**config.mk**
```make
export PLATFORM = asap7
export DESIGN_NAME = dmem_arbiter
export DESIGN_NICKNAME = d
export VERILOG_FILES = /design/src/rtl/dmem_arbiter.sv
export SDC_FILE = /design/constraint.sdc
export NUM_CORES = 1
export LEC_CHECK = 0
export BUFFER_PORTS_ARGS = -buffer_cell BUFx2_ASAP7_75t_R
export CAP_MARGIN = 40
export CORE_ASPECT_RATIO = 0.5
export CORE_UTILIZATION = 50
export CORNER = TC
export CTS_CLUSTER_SIZE = 8
export DETAILED_ROUTE_END_ITERATION = 10
export PLACE_DENSITY = 0.78
export SLEW_MARGIN = 20
export SYNTH_ARGS = -nofsm -noshare
export SYNTH_HDL_FRONTEND = slang
export SYNTH_SLANG_ARGS = --single-unit
```
**constraint.sdc**
```tcl
# times in ps, capacitances in fF
create_clock -name clk -period 290 [get_ports clk]
set_clock_uncertainty 20 [all_clocks]
set_input_delay 58 -clock clk [delete_from_list [all_inputs] [get_ports clk]]
set_output_delay 58 -clock clk [all_outputs]
set_load 3 [all_outputs]
```
**src/rtl/dmem_arbiter.sv**
```systemverilog
// rtl/dmem_arbiter.sv - two-port arbiter for the 128-word data SRAM; DMEM_ARB_FIXED_PRIO_EN selects fixed port-0 priority
module dmem_arbiter #(
    parameter int ADDR_W = 7,
    parameter int DATA_W = 32
) (
    input  logic              clk,
    input  logic              rst_n,
    input  logic              req0_valid,
    input  logic              req0_we,
    input  logic [ADDR_W-1:0] req0_addr,
    input  logic [DATA_W-1:0] req0_wdata,
    output logic              req0_ready,
    input  logic              req1_valid,
    input  logic              req1_we,
    input  logic [ADDR_W-1:0] req1_addr,
    input  logic [DATA_W-1:0] req1_wdata,
    output logic              req1_ready,
    output logic              rsp0_valid,
    output logic [DATA_W-1:0] rsp0_rdata,
    output logic              rsp1_valid,
    output logic [DATA_W-1:0] rsp1_rdata,
    output logic              CEN,
    output logic              WEN,
    output logic              OEN,
    output logic [ADDR_W-1:0] A,
    output logic [DATA_W-1:0] Data2Mem,
    input  logic [DATA_W-1:0] ReadDataMem
);

    logic              grant0;
    logic              grant1;
    logic              accept;

    logic              cmd_vld_q,   cmd_vld_d;
    logic              cmd_we_q,    cmd_we_d;
    logic              cmd_port_q,  cmd_port_d;
    logic [ADDR_W-1:0] cmd_addr_q,  cmd_addr_d;
    logic [DATA_W-1:0] cmd_wdata_q, cmd_wdata_d;

    logic              rsp0_valid_q, rsp0_valid_d;
    logic              rsp1_valid_q, rsp1_valid_d;
    logic [DATA_W-1:0] rsp0_rdata_q, rsp0_rdata_d;
    logic [DATA_W-1:0] rsp1_rdata_q, rsp1_rdata_d;

    assign accept = grant0 | grant1;

`ifdef DMEM_ARB_FIXED_PRIO_EN
    // Port 0 always wins; port 1 only gets the SRAM when port 0 is idle
    always_comb begin
        grant0 = 1'b0;
        grant1 = 1'b0;
        if (rst_n) begin
            grant0 = req0_valid;
            grant1 = req1_valid & ~req0_valid;
        end
    end
`else
    logic prio_q, prio_d;

    // Sole requester wins; on contention the port named by prio wins
    always_comb begin
        grant0 = 1'b0;
        grant1 = 1'b0;
        if (rst_n) begin
            if (req0_valid && req1_valid) begin
                grant0 = ~prio_q;
                grant1 = prio_q;
            end else begin
                grant0 = req0_valid;
                grant1 = req1_valid;
            end
        end
    end

    // After each grant the pointer moves to the port that was not served
    always_comb begin
        prio_d = prio_q;
        if (accept) begin
            prio_d = grant0;
        end
    end

    // Priority pointer register
    always_ff @(posedge clk) begin
        if (!rst_n) begin
            prio_q <= 1'b0;
        end else begin
            prio_q <= prio_d;
        end
    end
`endif

    assign req0_ready = grant0;
    assign req1_ready = grant1;

    // Capture the winning command; address/data hold when nothing is accepted
    always_comb begin
        cmd_vld_d   = accept;
        cmd_we_d    = cmd_we_q;
        cmd_port_d  = cmd_port_q;
        cmd_addr_d  = cmd_addr_q;
        cmd_wdata_d = cmd_wdata_q;
        if (grant0) begin
            cmd_we_d    = req0_we;
            cmd_port_d  = 1'b0;
            cmd_addr_d  = req0_addr;
            cmd_wdata_d = req0_wdata;
        end else if (grant1) begin
            cmd_we_d    = req1_we;
            cmd_port_d  = 1'b1;
            cmd_addr_d  = req1_addr;
            cmd_wdata_d = req1_wdata;
        end
    end

    // A read in its access cycle lands in the owning port's response register
    always_comb begin
        rsp0_valid_d = cmd_vld_q & ~cmd_we_q & ~cmd_port_q;
        rsp1_valid_d = cmd_vld_q & ~cmd_we_q &  cmd_port_q;
        rsp0_rdata_d = rsp0_valid_d ? ReadDataMem : rsp0_rdata_q;
        rsp1_rdata_d = rsp1_valid_d ? ReadDataMem : rsp1_rdata_q;
    end

    // Command and response registers
    always_ff @(posedge clk) begin
        if (!rst_n) begin
            cmd_vld_q    <= 1'b0;
            cmd_we_q     <= 1'b0;
            cmd_port_q   <= 1'b0;
            cmd_addr_q   <= '0;
            cmd_wdata_q  <= '0;
            rsp0_valid_q <= 1'b0;
            rsp1_valid_q <= 1'b0;
            rsp0_rdata_q <= '0;
            rsp1_rdata_q <= '0;
        end else begin
            cmd_vld_q    <= cmd_vld_d;
            cmd_we_q     <= cmd_we_d;
            cmd_port_q   <= cmd_port_d;
            cmd_addr_q   <= cmd_addr_d;
            cmd_wdata_q  <= cmd_wdata_d;
            rsp0_valid_q <= rsp0_valid_d;
            rsp1_valid_q <= rsp1_valid_d;
            rsp0_rdata_q <= rsp0_rdata_d;
            rsp1_rdata_q <= rsp1_rdata_d;
        end
    end

    assign CEN        = ~cmd_vld_q;
    assign WEN        = ~(cmd_vld_q & cmd_we_q);
    assign OEN        = ~(cmd_vld_q & ~cmd_we_q);
    assign A          = cmd_addr_q;
    assign Data2Mem   = cmd_wdata_q;
    assign rsp0_valid = rsp0_valid_q;
    assign rsp1_valid = rsp1_valid_q;
    assign rsp0_rdata = rsp0_rdata_q;
    assign rsp1_rdata = rsp1_rdata_q;

endmodule

```
== Yosys cells after proc, flatten, opt, wreduce, memory -nomap -nowiden ==
Index checks and enable logic that the tools add are counted.

* ROM bits: 0
* Memories kept: 0
* Bits in registers: 109
* Logic and storage cells: 35
* Bits in writable memories: 0
* Bits in latches: 0
* Input port bits: 116

* Multipliers: 0
* Eq/ne operators: 0
* Div/mod/pow operators: 0
* Magnitude comparators: 0
* Shifts and indexed selects: 0
* Muxes and demuxes: 10
* Bitwise operators: 12
* Add/sub/neg operators: 0
* Reduce and logical (&&, ||, !) cells: 3

{| class="wikitable"
|+ Operator list
! kind !! count
|-
| $mux W32 || 2
|-
| $mux W7 || 2
|-
| $not A1 Y1 || 7
|-
| $mux W1 || 6
|-
| $and A1 B1 Y1 || 4
|-
| $reduce_bool A2 Y1 || 1
|-
| $reduce_or A2 Y1 || 1
|-
| $logic_and A1 B1 Y1 || 1
|-
| $or A1 B1 Y1 || 1
|}

== Logic depth before layout (Yosys ltp) ==
Gate-level depths: netlist (run 1).

* Depth after elaboration: 5
* Mapped depth: 5

== Least setup slack after synthesis (run 1) ==
No wires, ideal clock.

* Kind: register to output
* Start point: register cmd_vld_q
* End point: output port WEN
* Buffers on the path: 2
* Data arrival time: 162.5 ps
* Cell stages (with the launch flop): 4
* Slack: 49.5 ps
* Required time: 212.0 ps
* Cell sequence: DFFHQNx1 BUFx4f BUFx2 OR2x2

* Cells in the longest elaborated chain, start to end: 2

{| class="wikitable"
|+ Ends and longest elaborated chain
! what !! RTL line !! RTL
|-
| from (decl) || 34 || <nowiki>logic cmd_vld_q, cmd_vld_d;</nowiki>
|-
| from (signal assigned) || 137 || <nowiki>cmd_vld_q <= cmd_vld_d;</nowiki>
|-
| $and A1 B1 Y1 || 150 || <nowiki>assign WEN = ~(cmd_vld_q & cmd_we_q);</nowiki>
|-
| $not A1 Y1 || 150 ||
|-
| to (decl) || 23 || <nowiki>output logic WEN,</nowiki>
|}

Every way passes these cells.

== Final worst setup path (run 1) ==
* Start point: register prio_q
* End point: output port req1_ready

* Cells in the longest elaborated chain, start to end: 2

{| class="wikitable"
|+ Ends and longest elaborated chain
! what !! RTL line !! RTL
|-
| from (decl) || 58 || <nowiki>logic prio_q, prio_d;</nowiki>
|-
| from (signal assigned) || 88 || <nowiki>prio_q <= prio_d;</nowiki>
|-
| $mux W1 || 65 || <nowiki>if (req0_valid && req1_valid) begin</nowiki>
|-
| $mux W1 || 64 || <nowiki>if (rst_n) begin</nowiki>
|-
| to (decl) || 17 || <nowiki>output logic req1_ready,</nowiki>
|}

Every way passes these cells.

==> metrics.cfg, run 1 <==
[routing]
wl_m2_um = 622
drc_errors = 0
wl_m3_um = 841
wl_per_cell_um = 2.17
routed-wl-m4_um = 212
finalWirelength_um = 1810
ant_nets = 0
num_vias = 6343
drtPass1Iterations = 4
initialDrtViolationCount = 301
maxUsedRoutingLayer = M5
vias_per_cell = 7.62

[critical_path]
rrSetupSlack_ps = 36
worstSetupEndpointType = output port
arrival_ps = 209
critical_path.startpoint = prio_q
crit_fanout = 3
cp_data_required_time_ps = 212
cp-start-kind = flop
r2r-start = cmd_vld_q
critical_path_class = flop to output port

[synthesis]
syn-num-nets = 664
seq_area_frac_synth_pct = 44.3
async_reset_ff_share_pct = 0
synth_top_cells_by_area = DFFHQNx1 44%, OA211x2 17%, OR4x1 9.1%, AO221x1 8.1%, INVx1 6.7%
ys_ff_latch = 109
synth.distinct_cells = 18
synth.avg_cell_area_um2 = 0.131
synth_most_common_cell = INVx1
yosys.area.top_type = DFFHQNx1
synthCells = 548
ys_warn_count = 1
synth.top_cells.by_count = 110 x INVx1, 109 x DFFHQNx1, 106 x OA211x2
syn_area_um2 = 71.7
netlist.area_leader.share_pct = 44.3
synth_flop_cell = DFFHQNx1

[flow_run]
drv_cap = 0

[layout]
regArea_um2 = 31.8
diodes = 0
design_area_um2 = 90.9
layoutNonFillerInstCount = 832
drive_above_1_share_pct = 52.5
areaGrowthSynthToFinish_pct = 26.8
final_nets = 881
multi_input_area_um2 = 29.5
fillers = 753

[min_path]
hp-class = input port to flop
hp-start = req1_addr[4]

[power]
switching_share_pct = 30.0
p_switching_uw = 297
power.leakage_nw = 82.1
internal_power_uw = 692
clockPowerShare_pct = 26.3
p_comb_share_pct = 23.7
power_uw = 989
vdd_ir_drop_max_mv = 3.16
p_seq_share_pct = 50.0
pwr_density_cell_mw_per_mm2 = 10900

[die]
io_pins = 226
initial_utilization_pct = 50.7
coreArea_um2 = 141
dieArea_um2 = 198
die_h_um = 10.5
num_rows = 31
die_w_um = 18.9

[sta]
setup_violations = 0
clock.fmax_mhz = 3490
grt_setup_unrepaired = true
max_slew.worst_pin.slew_ps = 161
fin_crit_ps = 287
slew_headroom_pct = 49.6
report.final.slew_viol_count = 0
period_share_pct = 98.9
hold_viol = 0
whs_ps = 0.741

[clock_network]
cts_buffer_depth = 2
clock-root-buffer = BUFx4
numCtsBuffers = 9
clk_latency_ps = 68
h-tree-depth = 3
path_clk_slew_ps = 35
cts.sinks = 109
cts_tree = done

[outcome]
status = finished clean

[grt]
grt_max_degree = 65
grt_pass1_vias = 5884
grt_overflow = 0
grt_pass1_wl_um = 2770
grtUsageTotal_pct = 10.6

[placement]
placed_area_um2 = 86.5
post-dp-hpwl_um = 1280
place.gp.congestion = 0.561
port_buffers = 225
dpl.cell_count = 792

-- routing by layer --
layer	track usage (%)	vias to the layer above
M4	4.87	173
M7	0	-
M5	4.89	0
M2	21.4	3221
M1	-	2411
M3	20.9	538
M6	0	0
-- cells by family (layout without fill, tap and decap cells) --
kind of cell | count (synthesis) | after routing | share of synthesized area [%]
and+or+nand+nor | 114 | 114 | 15.3
DFF | 109 | 109 | 44.3
buffers and inverters | 176 | 398 | 14.5
AOI/OAI and AO/OA | 149 | 149 | 25.8
-- power by group through the flow --
stage          logic [mW]  registers [mW]  clock network, mW
2_1_floorplan       0.158           0.513                  0
3_3_place_gp        0.225           0.513                  0
3_5_place_dp        0.226           0.514                  0
4_1_cts             0.229           0.494              0.262
5_1_grt             0.245           0.496              0.274
6_report            0.235           0.494              0.260
-- worst max-delay path, stage by stage (launching register included) --
cell      delay (ps)
DFFHQNx1          67
INVx1             16
OA211x2           37
BUFx6f            21
-- registers in the layout, indices dropped and copies added (netlist names) --
register,count
rsp0_rdata,32
cmd_we_q,1
Data2Mem,32
rsp1_rdata,32
cmd_port_q,1
prio_q,1
cmd_vld_q,1
A,7
rsp0_valid,1
rsp1_valid,1
-- layout make-up --
cell class	instances	share of cell area (%)
inverter	112	5.47
clock buffer	11	1.46
tap	62	1.99
sequential	109	35.0
clock inverter	5	1.06
timing repair buffer	270	22.6
multi-input combinational	263	32.4
-- stage by stage --
stage               TNS [ps]  utilization (%)  worst slack (ps)
floorplan                  0                -              49.5
global placement           0             61.1              20.0
detailed placement         0             61.1              16.1
CTS                        0             63.1             0.498
global route           -6.43             64.2             -6.43
finish                     0             64.2              3.08
-- worst paths after layout --
check,to,cells past startpoint
setup / recovery,req1_ready,3
hold / removal,A[4],3
setup reg to reg,rsp0_rdata[30],4
hold reg to reg,Data2Mem[9],2
-- cells in the final DEF, fill, tap and decap left out --
cell,Yosys,layout
OA21x2,2,2
OR2x2,2,2
DFFHQNx2,0,1
INVx1,110,109
BUFx12f,1,1
AND2x2,3,3
BUFx10,0,2
CKINVDCx6p67,0,1
AO221x1,40,40
OR4x1,64,64
CKINVDCx8,0,1
INVx3,2,3
AND3x1,43,43
BUFx4,0,10
BUFx2,51,241
BUFx6f,7,4
AND2x4,1,1
INVx5,0,1
DFFHQNx1,109,108
BUFx3,4,23
NAND2x1,1,1
OA211x2,106,106
INVx6,0,1
INVx2,0,1
OAI21x1,1,1
-- what timing repair did --
item                                    4_1_cts  5_1_grt
cloned                                        0        1
endpoints found under the setup margin        2        4
resized for setup                             7        1
hold buffers                                  1       16
pin swaps                                     0        1
endpoints found under the hold margin         1       16
setup buffers                                 3        3
Power figures use the tool's default switching activity.
==> run 2, diff against run 1 <==
--- a/config.mk
+++ b/config.mk
@@ -8,11 +8,13 @@
 export BUFFER_PORTS_ARGS = -buffer_cell BUFx2_ASAP7_75t_R
 export CAP_MARGIN = 40
 export CORE_ASPECT_RATIO = 0.5
+export CORE_MARGIN = 0.75
 export CORE_UTILIZATION = 50
 export CORNER = TC
 export CTS_CLUSTER_SIZE = 8
 export DETAILED_ROUTE_END_ITERATION = 10
 export PLACE_DENSITY = 0.78
+export RECOVER_POWER = 25
 export SLEW_MARGIN = 20
 export SYNTH_ARGS = -nofsm -noshare
 export SYNTH_HDL_FRONTEND = slang
==> run 2 against run 1 <==
  * The flow now finishes with violations (negative setup slack)
  * Design area barely moved
  * Fmax fell by 2.0%
  * Critical path depth did not move
==> metrics.cfg, run 2 (same netlist as run 1, synthesis figures left out) <==
[outcome]
status = finished, violations left
violations = negative setup slack

[layout]
fillers = 777
drive_above_1_share_pct = 52.3
areaGrowthSynthToFinish_pct = 26.7
design_area_um2 = 90.9
diodes = 0
layout_common_cells = 234 x BUFx2, 109 x INVx1, 108 x DFFHQNx1
final_common_cell = BUFx2
final_nets = 878

[min_path]
hp-class = input port to flop

[sta]
max_slew.worst_pin.slew_ps = 241
hold_viol = 0
fin_ws_ps = -2.69
setup_violations = 1
report.final.slew_viol_count = 0
grt_setup_unrepaired = true
clock.fmax_mhz = 3420
fin_crit_ps = 293
period_share_pct = 101
whs_ps = 3.66
slew_headroom_pct = 24.6

[die]
die_w_um = 18.4
initial_utilization_pct = 50.7
io_pins = 226
die_h_um = 9.97
dieArea_um2 = 184
num_rows = 31
coreArea_um2 = 141

[placement]
dp_worst_setup_slack_ps = 31.4
placed_area_um2 = 86.8
post-dp-hpwl_um = 1220
place.gp.congestion = 0.550
port_buffers = 225

[power]
p_comb_share_pct = 23.5
power.leakage_nw = 83.2
power_mw = 1.01
p_seq_share_pct = 49.0
vdd_ir_drop_max_mv = 3.59
p_switching_uw = 284
internal_power_uw = 726
switching_share_pct = 28.1
pwr_density_cell_mw_per_mm2 = 11100
clockPowerShare_pct = 27.5

[clock_network]
cts_buffer_depth = 2
clock-root-buffer = BUFx4
cts_tree = done
path_clk_slew_ps = 32
h-tree-depth = 3
cts.sinks = 109
clk_latency_ps = 67
numCtsBuffers = 9

[routing]
wl_per_cell_um = 2.16
vias_per_cell = 7.67
drc_errors = 0
initialDrtViolationCount = 238
num_vias = 6357
drtPass1Iterations = 4
ant_nets = 0
finalWirelength_um = 1790

[grt]
grtUsageTotal_pct = 11.5
grt_overflow = 0
grt_max_degree = 95
grt_pass1_vias = 5955
grt_pass1_wl_um = 2750

[critical_path]
cp_data_required_time_ps = 212
worstPathCellList = BUFx16f -> OR2x2 -> BUFx6f
critical_path_class = flop to output port
arrival_ps = 215
cp_slowest_cell = DFFHQNx2
crit_fanout = 4
max_stage_delay_ps = 76
worstSetupEndpointType = output port
cp-start-kind = flop
cp.buffers_inverters = 2
cpLargestDelayFamily = flip-flops

[flow_run]
drv_cap = 0

-- run 2: changes by cell type in the layout (fill, tap and decap cells not counted), sizes merged --
cell / delta
BUF: -1
CKINVDC: -2
-- run 2: worst paths after layout --
kind	start	to	slack (ps)	cells past startpoint
worst min-delay path	req1_addr[2]	A[2]	4	3
worst max-delay path	cmd_vld_q	WEN	-3	3
worst max register to register	cmd_vld_q	rsp0_rdata[28]	11	6
worst min register to register	Data2Mem[13]	Data2Mem[13]	50	2
-- run 2: what timing repair did --
action                                 CTS  global route
endpoints found under the hold margin    1             6
setup buffers                            4             6
gates resized for setup                  7             6
setup endpoints to repair                4             4
pin swaps                                1             0
gates cloned                             1             1
hold buffers                             1             6
-- run 2: worst reg2reg max path, delay by kind of cell, from the launching register on --
kind	cells	stage delay, ps
flip-flops	1	76
AO/OA/AOI/OAI	1	39
AND/OR/NAND/NOR	1	40
buffers and inverters	4	91
-- run 2: stage by stage --
step / TNS, ps / util, % / std cells
floorplan: 0 / - / 548
global placement: 0 / 61.3 / 794
detailed placement: 0 / 61.3 / 794
CTS: -6.29 / 63.4 / 816
global route: -15.8 / 64.2 / 829
finish: -2.69 / 64.2 / 829
-- run 2: per-layer routing --
metal	global-route usage (%)	routed length (um)
M2	24.9	634
M3	22.5	848
M4	4.78	198
M5	4.02	112
M6	0	0
M7	0	0
-- run 2: cell type report --
class / instances / area (um2) / share of cell area (%)
Clock buffer: 13 / 1.88 / 2.07
Tap cell: 62 / 1.81 / 1.99
Timing Repair Buffer: 267 / 20.6 / 22.7
Clock inverter: 3 / 0.248 / 0.273
Multi-Input combinational cell: 263 / 29.5 / 32.4
Sequential cell: 109 / 31.8 / 35.0
Inverter: 112 / 5.00 / 5.50
-- run 2: power by group through the flow --
| stage | clock (mW) | combinational [mW] | sequential [mW] |
|---|---|---|---|
| final | 0.278 | 0.237 | 0.494 |
| after detailed placement | 0 | 0.227 | 0.513 |
| after CTS | 0.280 | 0.233 | 0.494 |
| after floorplan | 0 | 0.158 | 0.513 |
| after global routing | 0.292 | 0.248 | 0.496 |
| after global placement | 0 | 0.226 | 0.513 |
==> run 3, diff against run 2 <==
--- a/config.mk
+++ b/config.mk
@@ -13,7 +13,7 @@
 export CORNER = TC
 export CTS_CLUSTER_SIZE = 8
 export DETAILED_ROUTE_END_ITERATION = 10
-export PLACE_DENSITY = 0.78
+export PLACE_DENSITY_LB_ADDON = 0.25
 export RECOVER_POWER = 25
 export SLEW_MARGIN = 20
 export SYNTH_ARGS = -nofsm -noshare
==> run 3 against run 2 <==
  * Design area decreased by 0.14%
  * Core utilization down 0.093 points
  * Combinational power about the same
  * Count of clock-buffer cells in the layout up 2
  * Fmax up 1.6%
  * Largest power group unchanged
  * The run now ends clean
  * Sequential share of layout area up 0.051 points
  * Critical path depth stayed put
  * Register-to-register slack gained 4 ps
  * Power rose by 5.3%
==> metrics.cfg, run 3 (same netlist as run 1, synthesis figures left out) <==
[critical_path]
ff2ff_path_depth = 6
cp_slowest_cell = DFFHQNx2
worstSetupEndpointType = output port
crit_fanout = 3
critical_path_class = flop to output port
r2r-start = cmd_vld_q
cpLargestDelayFamily = flip-flops
cp.buffers_inverters = 2
cp-start-kind = flop
worstPathCellList = BUFx16f -> OR2x2 -> BUFx6f
arrival_ps = 210
critical_path_depth = 3
critical_path.startpoint = cmd_vld_q
max_stage_delay_ps = 74
cp_data_required_time_ps = 212

[clock_network]
path_clk_slew_ps = 33
clock-root-buffer = BUFx4
numCtsBuffers = 9
cts_buffer_depth = 2
clk_latency_ps = 66
cts_tree = done
h-tree-depth = 3
cts.sinks = 109

[power]
power.leakage_nw = 83.3
power_mw = 1.06
pwr_density_cell_mw_per_mm2 = 11700
vdd_ir_drop_max_mv = 3.20

[layout]
final_nets = 868
layout_common_cells = 228 x BUFx2, 109 x INVx1, 108 x DFFHQNx1
drive_above_1_share_pct = 51.7
areaGrowthSynthToFinish_pct = 26.6
diodes = 0
final_common_cell = BUFx2

[routing]
wl_m2_um = 635
wl_per_cell_um = 2.16
ant_nets = 0
wl_m3_um = 815
maxUsedRoutingLayer = M5
initialDrtViolationCount = 292
finalWirelength_um = 1770
drc_errors = 0
routed-wl-m4_um = 213
drtPass1Iterations = 4
vias_per_cell = 7.59
num_vias = 6220

[sta]
clock.fmax_mhz = 3470
max_slew.worst_pin.slew_ps = 133
setup_tns_ps = 0
hold_viol = 0
slew_headroom_pct = 58.5
report.final.slew_viol_count = 0
fin_crit_ps = 288
period_share_pct = 99.3
setup_violations = 0
grt_setup_unrepaired = true

[die]
die_h_um = 9.97
num_rows = 31
io_pins = 226
dieArea_um2 = 184
die_w_um = 18.4
coreArea_um2 = 141
initial_utilization_pct = 50.7

[min_path]
hp-class = input port to flop
hp-start = req1_wdata[29]
holdPathStages = 3

[grt]
grt_max_degree = 65
grt_pass1_wl_um = 2750
grtUsageTotal_pct = 11.5
grt_pass1_vias = 5928
grt_overflow = 0

[outcome]
status = finished clean

[placement]
post-dp-hpwl_um = 1230
port_buffers = 225
place.gp.congestion = 0.581

[flow_run]
drv_cap = 0

run 3: changes by cell type in the layout (fill, tap and decap cells not counted):
cell / change
BUFx2: -6
BUFx3: -4
BUFx24: +2
BUFx10: -1
BUFx6f: +1
INVx3: -1
INVx4: -1
run 3: routing by layer:
metal / track usage [%] / up-vias
M7: 0 / -
M6: 0 / 0
M5: 3.74 / 0
M4: 4.99 / 148
M3: 22.6 / 510
M2: 24.9 / 3177
M1: - / 2385
run 3: path summary, 6_finish.rpt:
kind,to,slack [ps]
max,WEN,2
min,Data2Mem[29],3
max reg2reg,rsp1_rdata[22],15
min reg2reg,Data2Mem[28],50
run 3: power by group:
| group | internal [mW] | switching (mW) | total, mW |
|---|---|---|---|
| Clock | 0.185 | 0.149 | 0.334 |
| Combinational | 0.109 | 0.125 | 0.234 |
| Sequential | 0.484 | 0.0102 | 0.494 |
run 3: timing repair:
action | CTS | global route
endpoints found under the setup margin | 3 | 4
hold buffers | 1 | 0
cloned | 2 | 0
setup buffers | 5 | 1
endpoints found under the hold margin | 1 | 0
resized for setup | 8 | 7
run 3: per-stage QoR:
stage,hold WS (ps),setup slack (ps),instance area [um2],util [%],std cells
4_1_cts,2.21,-4.03,90.5,64.0,818
6_report,2.59,1.89,90.7,64.1,819
3_3_place_gp,50.2,28.9,86.6,61.2,794
3_5_place_dp,50.7,28.5,86.6,61.2,794
5_1_grt,0.294,-6.49,90.7,64.1,819
2_1_floorplan,48.7,49.5,71.7,-,548
run 3: area by class of cell:
cell class | count | area (um2)
Fill cell | 810 | 50.7
Sequential cell | 109 | 31.8
Multi-Input combinational cell | 263 | 29.5
Timing Repair Buffer | 257 | 19.9
Inverter | 112 | 4.99
Clock buffer | 15 | 2.62
Tap cell | 62 | 1.81
Clock inverter | 1 | 0.102
run 3: tightest hold or removal path: stages:
cell     delay [ps]
BUFx2            15
AND3x1           14
AO221x1          22
